$ cat config.mk
export PLATFORM = ihp-sg13g2
export DESIGN_NAME = dr_mem_responder_flat
export DESIGN_NICKNAME = d
export VERILOG_FILES = /design/src/rtl/dr_pkg.sv /design/src/rtl/dr_mem_responder_if.sv /design/src/rtl/dr_sync.sv /design/src/rtl/dr_mem_responder.sv /design/src/flat_wrapper.sv
export SDC_FILE = /design/constraint.sdc
export NUM_CORES = 2
export LEC_CHECK = 0
export BUFFER_PORTS_ARGS = -buffer_cell sg13g2_buf_1
export CAP_MARGIN = 15
export CORE_MARGIN = 17
export CORE_UTILIZATION = 25
export CTS_BUF_LIST = sg13g2_buf_4 sg13g2_buf_8
export DETAILED_ROUTE_END_ITERATION = 16
export HOLD_SLACK_MARGIN = 0.15
export PLACE_DENSITY = 0.46
export SETUP_SLACK_MARGIN = 0.2
export SYNTH_ARGS = -nofsm -noshare
export SYNTH_HDL_FRONTEND = slang
export SYNTH_SLANG_ARGS = --single-unit
$ cat constraint.sdc
create_clock -name clk -period 1.75 [get_ports clk]
set_input_delay 0.175 -clock clk [delete_from_list [all_inputs] [get_ports clk]]
set_output_delay 0.175 -clock clk [all_outputs]
set_load 0.05 [all_outputs]
$ cat src/rtl/dr_pkg.sv
// Dual-rail codeword constants, responder state encoding and per-pair helper functions.
// Latency: none (definitions only).
// Backpressure: not applicable.
package dr_pkg;

    localparam logic [1:0] DR_NULL = 2'b00;
    localparam logic [1:0] DR_0    = 2'b01;
    localparam logic [1:0] DR_1    = 2'b10;
    localparam logic [1:0] DR_ILL  = 2'b11;

    typedef enum logic [1:0] {IDLE, ACCESS, HOLD} state_t;

    function automatic logic dr_valid(input logic [1:0] p);
        return (p == DR_0) || (p == DR_1);
    endfunction

    function automatic logic dr_null(input logic [1:0] p);
        return p == DR_NULL;
    endfunction

    function automatic logic dr_decode(input logic [1:0] p);
        return p == DR_1;
    endfunction

    function automatic logic [1:0] dr_encode(input logic b);
        return b ? DR_1 : DR_0;
    endfunction

endpackage

$ cat src/rtl/dr_mem_responder_if.sv
// Dual-rail memory request/response channel between the async core and the responder.
// Latency: none (wiring only).
// Backpressure: 4-phase return-to-zero handshakes on ack_req and ack_rdata.
interface dr_mem_responder_if #(
    parameter int ADDR_W = 8,
    parameter int DATA_W = 16
);
    logic [2*ADDR_W-1:0] addr_dr;
    logic [1:0]          rw_dr;
    logic [2*DATA_W-1:0] wdata_dr;
    logic                ack_req;
    logic [2*DATA_W-1:0] rdata_dr;
    logic                ack_rdata;

    modport master (output addr_dr, rw_dr, wdata_dr, ack_rdata, input ack_req, rdata_dr);
    modport slave  (input addr_dr, rw_dr, wdata_dr, ack_rdata, output ack_req, rdata_dr);
endinterface

$ cat src/rtl/dr_sync.sv
// Multi-flop synchronizer for asynchronous inputs, cleared to 0 on reset.
// Latency: STAGES clock edges.
// Backpressure: none; samples every cycle.
module dr_sync #(
    parameter int WIDTH  = 1,
    parameter int STAGES = 2
) (
    input  logic             clk,
    input  logic             rst_n,
    input  logic [WIDTH-1:0] d,
    output logic [WIDTH-1:0] q
);
    logic [STAGES-1:0][WIDTH-1:0] stg;

    always_ff @(posedge clk or negedge rst_n) begin
        if (!rst_n) stg <= '0;
        else        stg <= {stg[STAGES-2:0], d};
    end

    assign q = stg[STAGES-1];
endmodule

$ cat src/rtl/dr_mem_responder.sv
// Clocked responder turning 4-phase dual-rail requests into RAM accesses; optional DR_ILLEGAL_DET_EN adds err.
// Latency: SYNC_STAGES+3 edges from stable request to ack_req; read token issued with ack_req.
// Backpressure: next request waits until request RTZ and read-token RTZ both complete.
module dr_mem_responder
    import dr_pkg::*;
#(
    parameter int ADDR_W      = 8,
    parameter int DATA_W      = 16,
    parameter int SYNC_STAGES = 2
) (
    input  logic                 clk,
    input  logic                 rst_n,
    dr_mem_responder_if.slave    bus
`ifdef DR_ILLEGAL_DET_EN
    ,
    output logic                 err
`endif
);
    localparam int REQ_W = 2*ADDR_W + 2 + 2*DATA_W;

    logic [REQ_W-1:0]    s_req, prev_req, cap_req;
    logic                s_ack;
    state_t              state_q, state_nx;

    logic                req_complete, req_null, req_ill, capture;
    logic                cap_read;
    logic [ADDR_W-1:0]   cap_addr;
    logic [DATA_W-1:0]   cap_wdata, rd_reg, rd_word;
    logic [2*DATA_W-1:0] rd_enc;
    logic                req_done, rd_done, rd_sent, rd_acked;

    logic [DATA_W-1:0]   mem [2**ADDR_W];

    dr_sync #(.WIDTH(REQ_W), .STAGES(SYNC_STAGES)) u_sync_req (
        .clk(clk), .rst_n(rst_n), .d({bus.addr_dr, bus.rw_dr, bus.wdata_dr}), .q(s_req));
    dr_sync #(.WIDTH(1), .STAGES(SYNC_STAGES)) u_sync_ack (
        .clk(clk), .rst_n(rst_n), .d(bus.ack_rdata), .q(s_ack));

    // Request bus layout: {addr pairs, rw pair, wdata pairs}, wdata at the bottom.
    always_comb begin
        logic addr_ok, wd_ok, rw_ok;
        addr_ok = 1'b1;
        wd_ok   = 1'b1;
        req_ill = 1'b0;
        for (int i = 0; i < DATA_W; i++) begin
            wd_ok   &= dr_valid(s_req[2*i +: 2]);
            req_ill |= (s_req[2*i +: 2] == DR_ILL);
        end
        for (int i = 0; i < ADDR_W; i++) begin
            addr_ok &= dr_valid(s_req[2*DATA_W + 2 + 2*i +: 2]);
            req_ill |= (s_req[2*DATA_W + 2 + 2*i +: 2] == DR_ILL);
        end
        rw_ok   = dr_valid(s_req[2*DATA_W +: 2]);
        req_ill |= (s_req[2*DATA_W +: 2] == DR_ILL);
        req_complete = rw_ok && addr_ok && (dr_decode(s_req[2*DATA_W +: 2]) || wd_ok);
        req_null     = (s_req == '0);
        capture      = (state_q == IDLE) && req_complete && (s_req == prev_req);
    end

    always_comb begin
        cap_read = dr_decode(cap_req[2*DATA_W +: 2]);
        cap_addr = '0;
        cap_wdata = '0;
        for (int i = 0; i < ADDR_W; i++) cap_addr[i] = dr_decode(cap_req[2*DATA_W + 2 + 2*i +: 2]);
        for (int i = 0; i < DATA_W; i++) cap_wdata[i] = dr_decode(cap_req[2*i +: 2]);
        rd_word = (state_q == ACCESS) ? mem[cap_addr] : rd_reg;
        rd_enc  = '0;
        for (int i = 0; i < DATA_W; i++) rd_enc[2*i +: 2] = dr_encode(rd_word[i]);
    end

    always_ff @(posedge clk or negedge rst_n) begin
        if (!rst_n) state_q <= IDLE;
        else        state_q <= state_nx;
    end

    always_comb begin
        state_nx = state_q;
        case (state_q)
            IDLE:    if (capture) state_nx = ACCESS;
            ACCESS:  state_nx = HOLD;
            HOLD:    if (req_done && rd_done) state_nx = IDLE;
            default: state_nx = IDLE;
        endcase
    end

    always_ff @(posedge clk) begin
        if (state_q == ACCESS) begin
            if (cap_read) rd_reg <= mem[cap_addr];
            else          mem[cap_addr] <= cap_wdata;
        end
    end

    always_ff @(posedge clk or negedge rst_n) begin
        if (!rst_n) begin
            bus.ack_req  <= 1'b0;
            bus.rdata_dr <= '0;
            prev_req     <= '0;
            cap_req      <= '0;
            req_done     <= 1'b0;
            rd_done      <= 1'b0;
            rd_sent      <= 1'b0;
            rd_acked     <= 1'b0;
        end else begin
            prev_req <= s_req;
            case (state_q)
                IDLE: if (capture) begin
                    cap_req  <= s_req;
                    req_done <= 1'b0;
                    rd_done  <= 1'b0;
                    rd_sent  <= 1'b0;
                    rd_acked <= 1'b0;
                end
                ACCESS: begin
                    bus.ack_req <= 1'b1;
                    if (!cap_read) begin
                        rd_done <= 1'b1;
                    end else if (!s_ack) begin
                        bus.rdata_dr <= rd_enc;
                        rd_sent      <= 1'b1;
                    end
                end
                HOLD: begin
                    if (req_null) begin
                        bus.ack_req <= 1'b0;
                        req_done    <= 1'b1;
                    end
                    // Token is withheld while a stale ack_rdata is still high.
                    if (cap_read && !rd_done) begin
                        if (!rd_sent) begin
                            if (!s_ack) begin
                                bus.rdata_dr <= rd_enc;
                                rd_sent      <= 1'b1;
                            end
                        end else if (!rd_acked) begin
                            if (s_ack) begin
                                bus.rdata_dr <= '0;
                                rd_acked     <= 1'b1;
                            end
                        end else if (!s_ack) begin
                            rd_done <= 1'b1;
                        end
                    end
                end
                default: ;
            endcase
        end
    end

`ifdef DR_ILLEGAL_DET_EN
    always_ff @(posedge clk or negedge rst_n) begin
        if (!rst_n)                                      err <= 1'b0;
        else if (req_ill && (state_q != ACCESS))         err <= 1'b1;
    end
`else
    logic unused_ill;
    assign unused_ill = req_ill;
`endif
endmodule

$ cat src/flat_wrapper.sv
// flat-port wrapper written by rule: the top's interface ports become plain ports
module dr_mem_responder_flat import dr_pkg::*;
#(
    parameter int ADDR_W      = 8,
    parameter int DATA_W      = 16,
    parameter int SYNC_STAGES = 2
)
  (clk, rst_n, bus_addr_dr, bus_rw_dr, bus_wdata_dr, bus_ack_rdata, bus_ack_req, bus_rdata_dr);
  dr_mem_responder_if #(.ADDR_W(ADDR_W), .DATA_W(DATA_W)) bus_i ();
  input  logic clk;
  input  logic rst_n;
  input wire logic [$bits(bus_i.addr_dr)-1:0] bus_addr_dr;
  input wire logic [$bits(bus_i.rw_dr)-1:0] bus_rw_dr;
  input wire logic [$bits(bus_i.wdata_dr)-1:0] bus_wdata_dr;
  input wire logic [$bits(bus_i.ack_rdata)-1:0] bus_ack_rdata;
  output wire logic [$bits(bus_i.ack_req)-1:0] bus_ack_req;
  output wire logic [$bits(bus_i.rdata_dr)-1:0] bus_rdata_dr;
  assign bus_i.addr_dr = bus_addr_dr;
  assign bus_i.rw_dr = bus_rw_dr;
  assign bus_i.wdata_dr = bus_wdata_dr;
  assign bus_i.ack_rdata = bus_ack_rdata;
  assign bus_ack_req = bus_i.ack_req;
  assign bus_rdata_dr = bus_i.rdata_dr;
  dr_mem_responder #(.ADDR_W(ADDR_W), .DATA_W(DATA_W), .SYNC_STAGES(SYNC_STAGES)) u_core (.clk(clk), .rst_n(rst_n), .bus(bus_i));
endmodule
==> results.yml <==
run_status:
  outcome: "finished with violations"
  failed_checks: "max-fanout violations, negative setup slack"
routing:
  drtAntennaViolNets: 0
  drc_errors: 0
  drtIter0Drc: 7902
  via_per_inst: 5.965
  num_vias: 149900
  drt_wl_total_mm: 987.1
  dr.pass1.iters: 5
  routedWlPerCell_um: 39.27
finish:
  fillers: 92950
  largest_reg_flops: 4096
  drive_above_1_share: 0.1569
  largest_register: "u_core.mem"
  stdcell_count: 25140
  syn2layout_area_growth_pct: 25.92
  stdcell_area_um2: 456900
  fin_nets: 25120
pwr:
  power_density_nw_per_um2: 430.6
  power.leakage_uw: 64.71
  finalPower_uw: 196700
  irDropWorstVdd_uv: 35360
job:
  cap_violations: 0
yosys:
  netlist_top_cells_area: "dfrbpq_1 59%, mux4_1 11%, o21ai_1 10%"
  synth.most_common_cell: "nand2_1"
  netlist_instances: 17430
  avgSynthCellArea_um2: 20.82
  yosysTopAreaCellShare: 0.5877
  ys_ff_latch: 4353
  synth-main-ff-cell: "dfrbpq_1"
  synth_cell_types: 38
  synth_warnings: 1
  netlist_area_um2: 362800
  ys_top_cells_by_count: "4465 x nand2_1, 4353 x dfrbpq_1, 4129 x o21ai_1, 1029 x mux4_1, 779 x buf_4"
  synth_top_area_cell: "dfrbpq_1"
  yosysSeqAreaShare: 0.5877
worst_setup_path:
  r2r_cells: 17
  crit_slowest_cell: "nand4_1"
  r2r-end: "u_core.bus.rdata_dr[8]"
  endpoint: "u_core.bus.rdata_dr[8]"
  cp.required_ns: 2.33
  critPathLaunchType: "register"
  critPathLaunch: "u_core.cap_req[36]"
  crit_arrival_ns: 3.39
  path_cells: "buf_1, nand2b_2, buf_8, buf_8, buf_4, buf_8, buf_1, mux4_1, a22oi_1, buf_2, nand2_1, a22oi_1, buf_8, nand4_1, a21oi_2, buf_8, a21o_1"
  criticalPathCategory: "register to register"
  cpPeakStageDelay_ns: 0.36
  critPathCaptureType: "register"
  path_max_fanout: 8
  crit_top_cell: "buf_8"
  cp.buffers_inverters: 9
  worstSetupPathDepth: 17
  critical-path-top-delay-family: "buffers and inverters"
  r2r-start: "u_core.cap_req[36]"
  reg2reg_setup_slack_ns: -1.06
sta:
  rsz0062_at_grt: "true"
  maxSlewHeadroom: 0.7569
  slew_violations: 0
  fmax_ghz: 0.3559
  worst_pin_slew_ns: 0.6095
  timing.final.ws_setup_ns: -1.060
  min_period_over_period: 1.606
  setup_viol: 4194
  finalClockSkew_ns: 0.03272
  fin_crit_ns: 2.810
  drv_fanout: 8
  hold_viol: 0
place:
  postPlaceCellArea_um2: 428100
  port_buffers: 85
  hpwl_mm: 774.4
  place_congestion: 0.4610
  dp.cells: 23970
global_route:
  grt_pass1_wl_mm: 1356
  grt_max_degree: 17
  grt.total_usage: 0.07985
  gr-usage-metal4: 0.001306
  antenna_found_initial: 36
  grt-ovfl-total: 0
  grt_pass1_vias: 151600
  grtUsagemetal3: 0.1380
  metal2_usage: 0.1834
  busiest_layer: "Metal2"
floorplanning:
  die_area_um2: 1534000
  coreArea_um2: 1448000
  initial_utilization: 0.2506
  io_pins: 86
  nWellTaps: 0
  die_x_mm: 1.239
  fp.dieH_mm: 1.239
  row_count: 318
clocking:
  cts.sinks: 4353
  clk_latency_ns: 0.71
  cts_max_path_buffers: 5
  cts_tree: "done"
  htree_num_levels: 7
  cts-buffers-inserted: 743
  cts.clk_slew.worst_paths_ns: 0.04
  cts_root_buf: "buf_8"
min_path:
  min_path_type: "register to register"
-- repair_timing --
item                                   in CTS  in global routing
gates resized for setup                   413                200
hold buffers                              157                  0
cloned                                      0                  0
endpoints found under the hold margin     278                  0
setup endpoints to repair                4232               4233
setup buffers                              99                 95
pin swaps                                 113                 80
-- worst min-delay path by stage --
stage,startpoint,endpoint,slack (ns),cells past startpoint
finish,u_core.u_sync_req.stg[40],u_core.u_sync_req.q[40],0.19,0
global route,rst_n,u_core.prev_req[40],0.15,3
detailed placement,u_core.u_sync_req.stg[17],u_core.u_sync_req.q[17],0.19,0
CTS,u_core.u_sync_req.stg[41],u_core.u_sync_req.q[41],0.16,0
global placement,u_core.u_sync_req.stg[14],u_core.u_sync_req.q[14],0.19,0
floorplan,u_core.u_sync_ack.stg[0],u_core.u_sync_ack.q,0.18,0
-- area by class of cell --
cell class                      count  area (um^2)  area share
Sequential cell                  4353       213300      0.4668
Multi-Input combinational cell  10940       124400      0.2724
Timing Repair Buffer             4843        70400      0.1541
Tie cell                         4112        29840     0.06532
Clock buffer                      777        18330     0.04011
Inverter                           65        353.8   0.0007744
Antenna cell                       33        179.6   0.0003932
Clock inverter                     10        63.50   0.0001390
-- layout by cell type, fill, tap and decap left out, drive strengths merged --
| master | Yosys | final |
|---|---|---|
| nor3 | 23 | 23 |
| a221oi | 16 | 16 |
| nor2 | 111 | 111 |
| buf | 2063 | 5463 |
| nor2b | 27 | 27 |
| nand2b | 60 | 60 |
| or3 | 4 | 4 |
| nand3b | 4 | 4 |
| dlygate4sd3 | 0 | 157 |
| xor2 | 25 | 25 |
| antennanp | 0 | 33 |
| or4 | 6 | 6 |
| inv | 65 | 75 |
| a21oi | 209 | 209 |
| a21o | 39 | 39 |
| dfrbpq | 4353 | 4353 |
| nand4 | 70 | 70 |
| o21ai | 4129 | 4129 |
| a22oi | 424 | 424 |
| and2 | 24 | 24 |
| mux2 | 102 | 102 |
| nand3 | 54 | 54 |
| tiehi | 1 | 4112 |
| and3 | 3 | 3 |
| mux4 | 1029 | 1029 |
| and4 | 14 | 14 |
| nand2 | 4466 | 4466 |
| xnor2 | 21 | 21 |
| nor4 | 73 | 73 |
| or2 | 11 | 11 |
-- metrics by stage --
step,setup slack [ns],utilization,hold WS (ns),TNS [ns]
2_1_floorplan,0.1002,-,0.1836,0
3_3_place_gp,-1.789,0.2957,0.1869,-2455.76
3_5_place_dp,-1.715,0.2958,0.1850,-2411.68
4_1_cts,-1.183,0.3137,0.1567,-1545.45
5_1_grt,-1.314,0.3155,0.1526,-1913.36
6_report,-1.060,0.3156,0.1913,-1201.09
-- per-layer routing --
layer   up-vias  part of all wire  routed length (um)
Metal2    71010              0.51              501800
Metal3     2211              0.47              460700
Metal1    76670                 -                   -
Metal4       41             0.024               23460
Metal5        -            0.0011                1084
-- logic make-up after synthesis --
| logic type | count (synthesis) | synth area share |
|---|---|---|
| and+or+nand+nor | 4950 | 0.1024 |
| xor gates and xnor gates | 46 | 0.001840 |
| DFF | 4353 | 0.5877 |
| AOI/OAI and AO/OA | 4817 | 0.1232 |
| buffers and inverters | 2128 | 0.07159 |
| muxes | 1131 | 0.1132 |
| other | 1 | 0.00002000 |
-- report_power, final --
group          total (uW)  internal (uW)  switching (uW)
sequential         135000         135000            84.4
combinational        1610            326            1280
clock               60500          32800           27700
Power figures use the tool's default switching activity.
